--- config.mk ---
export PLATFORM = ihp-sg13g2
export DESIGN_NAME = sr_flag_sched_flat
export DESIGN_NICKNAME = d
export VERILOG_FILES = /design/src/rtl/sr_flag_sched_if.sv /design/src/rtl/sr_flag_sched.sv /design/src/flat_wrapper.sv
export SDC_FILE = /design/constraint.sdc
export NUM_CORES = 1
export LEC_CHECK = 0
export ABC_AREA = 1
export BUFFER_PORTS_ARGS = -buffer_cell sg13g2_buf_4
export CAP_MARGIN = 10
export CELL_PAD_IN_SITES_DETAIL_PLACEMENT = 0
export CELL_PAD_IN_SITES_GLOBAL_PLACEMENT = 1
export CORE_UTILIZATION = 44
export CTS_CLUSTER_SIZE = 4
export DETAILED_ROUTE_END_ITERATION = 10
export PLACE_DENSITY_LB_ADDON = 0.15
export SLEW_MARGIN = 10
export SYNTH_ARGS = -nofsm -noshare
export SYNTH_HDL_FRONTEND = slang
export SYNTH_SLANG_ARGS = --single-unit
--- constraint.sdc ---
create_clock -name clk -period 3.35 [get_ports clk]
set_input_delay 0.5025 -clock clk [delete_from_list [all_inputs] [get_ports clk]]
set_output_delay 0.5025 -clock clk [all_outputs]
set_load 0.01 [all_outputs]
--- src/rtl/sr_flag_sched_if.sv ---
// Requester-side command bus for sr_flag_sched: per-requester valid/op/index
// fields in, one-hot grant out.
interface sr_flag_sched_if #(
  parameter int NREQ = 4,
  parameter int IDXW = 3
);
  logic [NREQ-1:0]      req_valid;
  logic [2*NREQ-1:0]    req_op;
  logic [IDXW*NREQ-1:0] req_idx;
  logic [NREQ-1:0]      req_ready;

  modport master (
    output req_valid,
    output req_op,
    output req_idx,
    input  req_ready
  );

  modport slave (
    input  req_valid,
    input  req_op,
    input  req_idx,
    output req_ready
  );
endinterface

--- src/rtl/sr_flag_sched.sv ---
// Round-robin scheduler serialising set/reset/toggle commands from NREQ
// requesters into one-hot s/r pulses for a bank of NFF SR flops, with a q mirror.
module sr_flag_sched #(
  parameter int NREQ    = 4,
  parameter int NFF     = 8,
  parameter int IDXW    = 3,
  parameter int PULSE_W = 1
) (
  input  logic              clk,
  input  logic              rst,
  sr_flag_sched_if.slave    req,
  output logic [NFF-1:0]    s_out,
  output logic [NFF-1:0]    r_out,
  output logic [NFF-1:0]    q,
  output logic              busy,
  output logic              err
);

  localparam int PW = (NREQ > 1) ? $clog2(NREQ) : 1;
  localparam logic [IDXW:0] NFF_L = (IDXW + 1)'(NFF);

  typedef enum logic {IDLE, PULSE} state_t;
  typedef enum logic [1:0] {OP_NOP, OP_RST, OP_SET, OP_TGL} op_t;

  state_t          state, state_n;
  logic [PW-1:0]   rr_ptr, rr_n;
  logic [3:0]      cnt, cnt_n;
  logic [NFF-1:0]  q_n, s_n, r_n;
  logic            busy_n, err_n;

  logic            gnt_found;
  logic [PW-1:0]   gnt_id;
  int unsigned     scan_i;
  op_t             sel_op;
  logic [IDXW-1:0] sel_idx;
  logic            idx_ok;
  logic            make_set;
  logic [NFF-1:0]  onehot;

  // Rotating priority scan starting at rr_ptr.
  always_comb begin
    gnt_found = 1'b0;
    gnt_id    = '0;
    scan_i    = 0;
    for (int unsigned k = 0; k < NREQ; k++) begin
      scan_i = (int'(rr_ptr) + k) % NREQ;
      if (!gnt_found && req.req_valid[scan_i]) begin
        gnt_found = 1'b1;
        gnt_id    = PW'(scan_i);
      end
    end
  end

  assign req.req_ready = (state == IDLE && !rst && gnt_found)
                         ? (NREQ'(1) << gnt_id) : '0;

  assign sel_op  = op_t'(req.req_op[2*int'(gnt_id) +: 2]);
  assign sel_idx = req.req_idx[IDXW*int'(gnt_id) +: IDXW];
  assign idx_ok  = {1'b0, sel_idx} < NFF_L;
  assign onehot  = NFF'(1) << sel_idx;

  always_comb begin
    state_n  = state;
    rr_n     = rr_ptr;
    cnt_n    = cnt;
    q_n      = q;
    s_n      = s_out;
    r_n      = r_out;
    busy_n   = busy;
    err_n    = err;
    make_set = 1'b0;
    case (state)
      IDLE: begin
        if (gnt_found) begin
          rr_n = (gnt_id == PW'(NREQ - 1)) ? '0 : gnt_id + PW'(1);
          if (sel_op == OP_NOP || !idx_ok) begin
            err_n = 1'b1;
          end else begin
            // Toggle resolves against the mirror as it stands in the accept cycle.
            make_set = (sel_op == OP_SET) ||
                       (sel_op == OP_TGL && (q & onehot) == '0);
            q_n      = make_set ? (q | onehot) : (q & ~onehot);
            s_n      = make_set ? onehot : '0;
            r_n      = make_set ? '0 : onehot;
            busy_n   = 1'b1;
            cnt_n    = 4'(PULSE_W - 1);
            state_n  = PULSE;
          end
        end
      end
      PULSE: begin
        if (cnt != '0) begin
          cnt_n = cnt - 4'd1;
        end else begin
          s_n     = '0;
          r_n     = '0;
          busy_n  = 1'b0;
          state_n = IDLE;
        end
      end
      default: state_n = IDLE;
    endcase
  end

  always_ff @(posedge clk) begin
    if (rst) begin
      state  <= IDLE;
      rr_ptr <= '0;
      cnt    <= '0;
      q      <= '0;
      s_out  <= '0;
      r_out  <= '0;
      busy   <= 1'b0;
      err    <= 1'b0;
    end else begin
      state  <= state_n;
      rr_ptr <= rr_n;
      cnt    <= cnt_n;
      q      <= q_n;
      s_out  <= s_n;
      r_out  <= r_n;
      busy   <= busy_n;
      err    <= err_n;
    end
  end

endmodule

--- src/flat_wrapper.sv ---
// flat-port wrapper written by rule: the top's interface ports become plain ports
module sr_flag_sched_flat 
#(
  parameter int NREQ    = 4,
  parameter int NFF     = 8,
  parameter int IDXW    = 3,
  parameter int PULSE_W = 1
)
  (clk, rst, s_out, r_out, q, busy, err, req_req_valid, req_req_op, req_req_idx, req_req_ready);
  sr_flag_sched_if #(.NREQ(NREQ), .IDXW(IDXW)) req_i ();
  input  logic clk;
  input  logic rst;
  output logic [NFF-1:0] s_out;
  output logic [NFF-1:0] r_out;
  output logic [NFF-1:0] q;
  output logic busy;
  output logic err;
  input wire logic [$bits(req_i.req_valid)-1:0] req_req_valid;
  input wire logic [$bits(req_i.req_op)-1:0] req_req_op;
  input wire logic [$bits(req_i.req_idx)-1:0] req_req_idx;
  output wire logic [$bits(req_i.req_ready)-1:0] req_req_ready;
  assign req_i.req_valid = req_req_valid;
  assign req_i.req_op = req_req_op;
  assign req_i.req_idx = req_req_idx;
  assign req_req_ready = req_i.req_ready;
  sr_flag_sched #(.NREQ(NREQ), .NFF(NFF), .IDXW(IDXW), .PULSE_W(PULSE_W)) u_core (.clk(clk), .rst(rst), .req(req_i), .s_out(s_out), .r_out(r_out), .q(q), .busy(busy), .err(err));
endmodule
==> Word-level counts from Yosys, hierarchy flattened <==
Cells that the tools add are included.
{ "classes": {"add_sub_neg": 5, "multipliers": 1, "div_mod_pow": 0, "order_cmp": 4, "n_eq_ne": 7, "shifts": 4, "muxes": 40, "n_bitwise": 6, "n_reduce_logical": 19} }
{ "ops": {"columns": ["operator", "n"], "rows": [
  ["two-way mux 8 bit", 8],
  ["one-hot mux 8 bit (2 select lines)", 2],
  ["indexed part select 12 x 32 -> 3 bit", 1],
  ["AND 8 bit", 2],
  ["two-way mux 4 bit", 4],
  ["two-way mux 1 bit", 14],
  ["< comparator 2 x 3 -> 1 bit, second input constant", 4],
  ["AND reduction 3 bit", 4],
  ["two-way mux 2 bit", 5],
  ["binary-select mux 1 bit (select 2 bit)", 4],
  ["logical NOT 8 bit", 1],
  ["NOT 8 bit", 1],
  ["OR 8 bit", 1],
  ["one-hot mux 4 bit (2 select lines)", 1],
  ["indexed part select 8 x 4 -> 2 bit", 1],
  ["left shift 1 x 3 -> 8 bit, first input constant", 1],
  ["equality test 2 bit, second input constant", 3],
  ["logical AND 1 bit", 6],
  ["inequality test 2 bit, second input constant", 3],
  ["adder 2 x 1 -> 2 bit, second input constant", 2],
  ["adder 2 bit, second input constant", 2],
  ["logical NOT 1 bit", 4],
  ["multiplier 2 x 2 -> 4 bit, first input constant", 1],
  ["one-hot mux 1 bit (2 select lines)", 2],
  ["other kinds (8)", 9]
]} }
{ "totals": {"register_bits": 33, "latch_bits": 0, "mem_bits_rw": 0, "rom_bits": 0, "input_bits": 26, "output_inout_bits": 30, "word_cells": 94, "n_memories": 0} }

==> Depth between registers and ports, before layout <==
Gate-level depths: netlist of the first run.
{ "logic_depth": {"depth_word": 23, "ltp_mapped": 24, "depth_no_buf": 22} }

==> Worst setup path before layout of the first run <==
Ideal clock, no wire load.
{ "synth_timing": {"path_type": "input -> register", "start": "input port req_req_valid[2]", "end": "register u_core.r_out[5]", "setup_time_ps": 127, "arrival_time_ps": 1953, "required_time_ps": 3223, "path_slack_ps": 1270, "stages": 24, "n_path_buf": 2, "cell_sequence": "inv_1 > nand2_1 > nand2_1 > nor2_1 > nor2_1 > nand2_1 > nor2_1 > inv_1 > nand2_2 > buf_4 > nor2_2 > nand2_1 > nand2_1 > nor2_1 > nor2_2 > nand3_1 > nand2_1 > nor2_1 > nand2_2 > nand2_2 > nand2_2 > buf_8 > nand2_2 > a21oi_2"} }
{ "synth_via": {"elab_chain_len": 23, "elab_cells_between_ends": 40, "classes_between": "mul: 1; eq/ne: 4; shift: 3; mux: 20; bitwise: 1; reduce/logical: 11"} }
{ "synth_lines": {"columns": ["element", "line", "rtl"], "rows": [
  ["from (decl)", "flat_wrapper.sv:18", "input wire logic [$bits(req_i.req_valid)-1:0] req_req_valid;"],
  ["binary-select mux 1 bit (select 2 bit)", "sr_flag_sched.sv:47", "if (!gnt_found && req.req_valid[scan_i]) begin"],
  ["two-way mux 1 bit (not written as such)", "sr_flag_sched.sv:47", null],
  ["two-way mux 1 bit", "sr_flag_sched.sv:47", null],
  ["logical NOT 1 bit", "sr_flag_sched.sv:47", null],
  ["logical AND 1 bit", "sr_flag_sched.sv:47", null],
  ["two-way mux 1 bit", "sr_flag_sched.sv:47", null],
  ["logical NOT 1 bit", "sr_flag_sched.sv:47", null],
  ["logical AND 1 bit", "sr_flag_sched.sv:47", null],
  ["(+7 left out)", null, null],
  ["AND 8 bit", "sr_flag_sched.sv:81", "(sel_op == OP_TGL && (q & onehot) == '0);"],
  ["logical NOT 8 bit", "sr_flag_sched.sv:81", null],
  ["logical AND 1 bit", "sr_flag_sched.sv:81", null],
  ["logical OR 1 bit", "sr_flag_sched.sv:80", "make_set = (sel_op == OP_SET) ||"],
  ["two-way mux 8 bit", "sr_flag_sched.sv:84", "r_n = make_set ? '0 : onehot;"],
  ["two-way mux 8 bit", "sr_flag_sched.sv:76", "if (sel_op == OP_NOP || !idx_ok) begin"],
  ["two-way mux 8 bit", "sr_flag_sched.sv:74", "if (gnt_found) begin"],
  ["one-hot mux 8 bit (2 select lines)", "sr_flag_sched.sv:72", "case (state)"],
  ["to (signal assigned)", "sr_flag_sched.sv:121", "r_out <= r_n;"],
  ["to (decl)", "sr_flag_sched.sv:13", "output logic [NFF-1:0] r_out,"]
]} }
Several ways; a longest one is shown, not always the timed one. The select of a mux whose other input is x is not followed.
A chain may end at the register's enable or synchronous reset.

==> Worst setup path in the final report of the first run <==
{ "layout_timing": {"start": "register u_core.rr_ptr[0]", "end": "register u_core.r_out[5]"} }
{ "layout_via": {"elab_chain_len": 23, "elab_cells_between_ends": 43, "classes_between": "add/sub: 3; mul: 1; eq/ne: 4; shift: 3; mux: 20; bitwise: 1; reduce/logical: 11"} }
{ "layout_lines": {"columns": ["element", "line", "rtl"], "rows": [
  ["from (decl)", "sr_flag_sched.sv:26", "logic [PW-1:0] rr_ptr, rr_n;"],
  ["from (signal assigned)", "sr_flag_sched.sv:117", "rr_ptr <= rr_n;"],
  ["branches (longest 23 deep; another with multiplier 2 x 2 -> 4 bit)", null, null]
]} }
Parallel ways; which one is timed is not known. The select of a mux whose other input is x is not followed.

==> results of run 1 <==
synthesized netlist by cell type:
library cell	n	area, sq um
inv_2	1	7.26
nand2_2	14	152
buf_2	4	36.3
nor3_1	5	45.4
nand2b_1	1	9.07
xor2_1	1	14.5
nand4_1	1	10.9
buf_1	3	21.8
nor2_1	34	247
nor2_2	10	109
a21oi_1	32	290
buf_4	1	14.5
dfrbpq_1	33	1620
and2_1	1	9.07
buf_8	2	47.2
a22oi_1	3	32.5
nand2_1	90	653
nor2b_1	5	45.4
a21oi_2	2	29.0
nand3_1	26	236
nand2b_2	1	14.5
inv_1	22	120
o21ai_1	13	118
a21o_1	1	12.7
xnor2_1	3	43.5
tiehi	1	7.26
critical path, cell delays in order (launching register included):
cell,delay (ns)
dfrbpq_1,0.27
inv_2,0.06
buf_1,0.13
nand2_1,0.05
nand2_1,0.09
nand2_1,0.07
nand2_2,0.07
nor2_1,0.09
nor2_1,0.06
inv_1,0.04
nand2_2,0.08
buf_1,0.16
nand2_2,0.09
inv_1,0.05
a22oi_1,0.08
nand3_1,0.23
o21ai_1,0.28
and2_1,0.16
buf_1,0.15
buf_1,0.18
nand2_1,0.09
a21oi_2,0.07
cell type report:
class	instances	area [sq um]	share of cell area (%)
Multi-Input combinational cell	243	2070	40.5
Sequential cell	33	1620	31.6
Timing Repair Buffer	68	893	17.4
Tie cell	33	240	4.68
Clock buffer	9	131	2.55
Inverter	23	127	2.48
Clock inverter	7	38.1	0.745
stage by stage:
stage,worst slack (ns),cell area [sq um],std cells,utilization (%)
2_1_floorplan,1.27,4170,342,-
3_3_place_gp,0.553,4950,400,58.0
3_5_place_dp,0.591,4950,400,58.0
4_1_cts,0.673,5120,416,59.9
5_1_grt,0.376,5120,416,59.9
6_report,0.659,5120,416,59.9
per-layer routing:
metal	wire length, um	track usage [%]
Metal5	0	0
Metal4	148	0.415
Metal3	3720	11.4
Metal2	4540	17.0
cell families (layout without fill, tap and decap cells):
family / Yosys count / in the layout / synth area share (%)
simple gates: 188 / 188 / 38.8
compound gates: 51 / 51 / 12.2
flops: 33 / 33 / 41.0
buf+inv: 33 / 107 / 6.26
xor+xnor: 4 / 4 / 1.47
other cells: 1 / 33 / 0.184
how the worst min path moves through the flow:
stage | start | to | slack, ns | cells past startpoint
2_1_floorplan | u_core.cnt[3]$_SDFFE_PP0P_ | u_core.cnt[3]$_SDFFE_PP0P_ | 0.25 | 2
3_3_place_gp | u_core.cnt[3]$_SDFFE_PP0P_ | u_core.cnt[3]$_SDFFE_PP0P_ | 0.27 | 2
3_5_place_dp | u_core.cnt[3]$_SDFFE_PP0P_ | u_core.cnt[3]$_SDFFE_PP0P_ | 0.27 | 2
4_1_cts | u_core.cnt[3]$_SDFFE_PP0P_ | u_core.cnt[3]$_SDFFE_PP0P_ | 0.29 | 2
5_1_grt | u_core.cnt[3]$_SDFFE_PP0P_ | u_core.cnt[3]$_SDFFE_PP0P_ | 0.30 | 2
6_report | u_core.cnt[3]$_SDFFE_PP0P_ | u_core.cnt[3]$_SDFFE_PP0P_ | 0.28 | 2
sequential cells by signal, summed over array words and instances (netlist names):
| name | flops |
|---|---|
| u_core.busy | 1 |
| u_core.cnt | 4 |
| u_core.err | 1 |
| u_core.q | 8 |
| u_core.r_out | 8 |
| u_core.rr_ptr | 2 |
| u_core.s_out | 8 |
| u_core.state | 1 |
==> flow_metrics.tcl, run 1 <==
set metrics [dict create \
    drive_above_1_share_pct 22.1 \
    clock_sinks 33 \
    max_freq_mhz 372 \
    grt_max_degree 9 \
    maxCapViolCount 0 \
    final.setup.tns_ns 0 \
    drcViolationCount 0 \
    syn_inst 310 \
    yosysUniqueCellTypes 26 \
    yosys_warnings 1 \
    hold_viol_final 0 \
    viasPerCell 5.25 \
    die-area_sq_um 16800 \
    cp_max_fo 8 \
    track_usage_pct 7.01 \
    hp-class "reg2reg" \
    fillers 495 \
    required_ns 3.45 \
    period_share_pct 80.3 \
    setup_viol 0 \
    cts-resized-gates 0 \
    ctsHoldBuffers 0 \
    fanout_violations 0 \
    initial_core_util_pct 46.2 \
    clkTransAtPathRegs_ns 0.04 \
    postRouteAntennaNets 0 \
    cts_tree "built" \
    taps 0 \
    clockBufferDepth 2 \
    synth.avg_cell_area_sq_um 12.7 \
    maxSlewViolCount 0 \
    fp-row-count 24 \
    core_area_sq_um 8530 \
    vias 2186 \
    yosysSeqAreaShare_pct 41.0 \
    wl_per_cell_um 20.2 \
    root_buffer "buf_4" \
    reg2reg_to "u_core.r_out[5]$_SDFFE_PP0P_" \
    first_iter_violations 103 \
    cts.htree.levels 3 \
    crit-reg2reg-launch "u_core.rr_ptr[0]$_SDFFE_PP0P_" \
    timing.final.crit_period_ns 2.69 \
    postCtsSetupRepairBufs 0 \
    synth_area_sq_um 3940 \
    reg2reg_slack_ns 0.66 \
    start_kind "flip-flop" \
    crit_start "u_core.rr_ptr[0]$_SDFFE_PP0P_" \
    die_h_um 130 \
    grt_overflow 0 \
    io_pins 56 \
    routabilityCongestion 0.485 \
    status "complete, no violations" \
    antenna_found_initial 0 \
    wirelength_um 8410 \
    fin_hold_ws_ns 0.284 \
    worstSkewPairLatency_ns 0.23 \
    tightest_slew_ns 0.285 \
    worst_r2r_path_depth 21 \
    cts_buffers 9 \
    hpwl_um 6870 \
    endpoint "u_core.r_out[5]$_SDFFE_PP0P_" \
    synth_seq_cells 33 \
    grt_pass1_wl_um 13400 \
    die_w_um 130 \
    first_pass_iters 4 \
    io_buffers 55 \
    critPathCaptureType "flip-flop" \
    first_global_vias 2257 \
    syn_to_final_growth_pct 29.8 \
    diodes 0 \
    critPathArrivalTime_ns 2.79 \
    final_nets 437 \
    relSlewSlack_pct 88.6 \
    finClkSkew_ns 0.00625 \
    final_cell_mix "90 x nand2_1, 64 x buf_4, 34 x nor2_1, 33 x dfrbpq_1, 33 x tiehi" \
    rsz0062_at_grt "no" \
    final_common_cell "nand2_1" \
    path_class "reg2reg" \
]
Power of run 1 is not shown: default switching activity piles up to over one toggle a cycle in this logic, so the estimate is an artifact.
==> run 2, diff against run 1 <==
- CORE_UTILIZATION: 44 -> 37
- clock period: 3.35 -> 2.3 ns (I/O delays scaled with it)
==> run 2 against run 1 <==
Final cell count is 3.8% higher. Sequential cell count did not move. Clock skew decreased by 0.0027 ns. Utilization down 7.4 points. Critical endpoint is now u_core.r_out[4]$_SDFFE_PP0P_.
==> flow_metrics.tcl, run 2 (synthesis gave the netlist of run 1 again) <==
set metrics [dict create \
    status "complete, no violations" \
    wl_metal4_um 94 \
    track_usage_pct 6.34 \
    grt_overflow 0 \
    cp_max_fo 8 \
    die_w_um 138 \
    ctsHoldBuffers 0 \
    fillers 638 \
    wl_per_cell_um 20.2 \
    dr_wl_metal3_um 3620 \
    root_buffer "buf_4" \
    tightest_slew_ns 0.202 \
    syn_to_final_growth_pct 34.6 \
    first_pass_iters 4 \
    dp.cells 409 \
    die-area_sq_um 19100 \
    hpwl_um 7170 \
    largest_registers "u_core.q x8, u_core.r_out x8, u_core.s_out x8" \
    relSlewSlack_pct 91.9 \
    first_iter_violations 86 \
    cts_buffers 9 \
    cts_tree "built" \
    maxSlewViolCount 0 \
    first_global_vias 2271 \
    stdcell_area_sq_um 5310 \
    grt_max_degree 9 \
    io_pins 56 \
    wirelength_um 8710 \
    clkTransAtPathRegs_ns 0.04 \
    taps 0 \
    maxCapViolCount 0 \
    fin_cells 432 \
    final_nets 453 \
    critPathArrivalTime_ns 2.21 \
    finClkSkew_ns 0.00355 \
    period_share_pct 91.8 \
    drcViolationCount 0 \
    diodes 0 \
    fp-row-count 26 \
    final_cell_mix "90 x nand2_1, 66 x buf_4, 33 x tiehi, 32 x a21oi_1, 32 x dfrbpq_1" \
    required_ns 2.39 \
    critPathCaptureType "flip-flop" \
    clockBufferDepth 2 \
    cts.htree.levels 3 \
    post-route-util_pct 52.6 \
    path_class "reg2reg" \
    initial_core_util_pct 39.1 \
    post_dp_cell_area_sq_um 5020 \
    grt_pass1_wl_um 14000 \
    hold_viol_final 0 \
    clock_sinks 33 \
    wl_metal2_um 4990 \
    hp-class "reg2reg" \
    start_kind "flip-flop" \
    viasPerCell 5.00 \
    setup_viol 0 \
    routabilityCongestion 0.469 \
    max_freq_mhz 474 \
    io_buffers 55 \
    fanout_violations 0 \
    die_h_um 138 \
    antenna_found_initial 0 \
    drive_above_1_share_pct 25.2 \
    worstSkewPairLatency_ns 0.22 \
    core_area_sq_um 10100 \
    final_common_cell "nand2_1" \
    vias 2159 \
    postRouteAntennaNets 0 \
    timing.final.crit_period_ns 2.11 \
]
==> run 2: changes by cell type in the layout (fill, tap and decap cells not counted), sizes merged <==
cell / change
buf: +16
==> run 2: final cells by class <==
class / count / area [sq um] / share of cell area, %
clock buffers: 9 / 131 / 2.46
tie cells: 33 / 240 / 4.51
flip-flops and latches: 33 / 1620 / 30.5
multi-input cells: 243 / 2100 / 39.5
clock inverters: 7 / 38.1 / 0.718
inverters: 23 / 131 / 2.46
repair buffers: 84 / 1050 / 19.8
==> run 2: worst paths after layout <==
path / start / slack, ns / endpoint / depth (start not counted)
hold reg to reg: u_core.cnt[3]$_SDFFE_PP0P_ / 0.28 / u_core.cnt[3]$_SDFFE_PP0P_ / 2
hold / removal: u_core.cnt[3]$_SDFFE_PP0P_ / 0.28 / u_core.cnt[3]$_SDFFE_PP0P_ / 2
setup / recovery: u_core.rr_ptr[0]$_SDFFE_PP0P_ / 0.19 / u_core.r_out[4]$_SDFFE_PP0P_ / 22
setup reg to reg: u_core.rr_ptr[0]$_SDFFE_PP0P_ / 0.19 / u_core.r_out[4]$_SDFFE_PP0P_ / 22
==> run 2: metrics by stage <==
step | setup WS [ns] | hold slack (ns) | TNS [ns]
detailed placement | 0.0197 | 0.268 | 0
CTS | 0.0230 | 0.271 | 0
global route | -0.00483 | 0.261 | -0.00483
floorplan | 0.377 | 0.255 | 0
finish | 0.188 | 0.277 | 0
global placement | -0.00259 | 0.267 | -0.00259
==> run 2: what timing repair did <==
item / CTS / global route
setup buffers: 0 / 7
hold endpoints to repair: 0 / 0
gates resized for setup: 0 / 15
setup endpoints to repair: 0 / 27
==> run 2: worst max-delay path: stages, from the launching register on <==
cell	delay, ns
dfrbpq_2	0.23
buf_1	0.11
xnor2_1	0.13
nor2_1	0.09
nor2_1	0.09
nand2_1	0.07
nand3_1	0.06
nand2_2	0.13
buf_1	0.11
nor2_2	0.11
nand2_1	0.07
nand2_1	0.05
nor2_2	0.05
nor2_2	0.10
nand3_1	0.09
nand2_1	0.05
nor2_1	0.04
nand2_2	0.03
nand2_2	0.05
nand2_2	0.07
buf_2	0.11
nand2_1	0.07
a21oi_1	0.07
==> run 2: layer usage <==
layer | share of wire [%] | global-route usage (%) | vias to the layer above
Metal3 | 42 | 9.85 | 16
Metal4 | 1.1 | 0 | 0
Metal5 | 0 | 0 | -
Metal1 | - | - | 1227
Metal2 | 57 | 16.3 | 916
Power of run 2 is left out for the same reason.
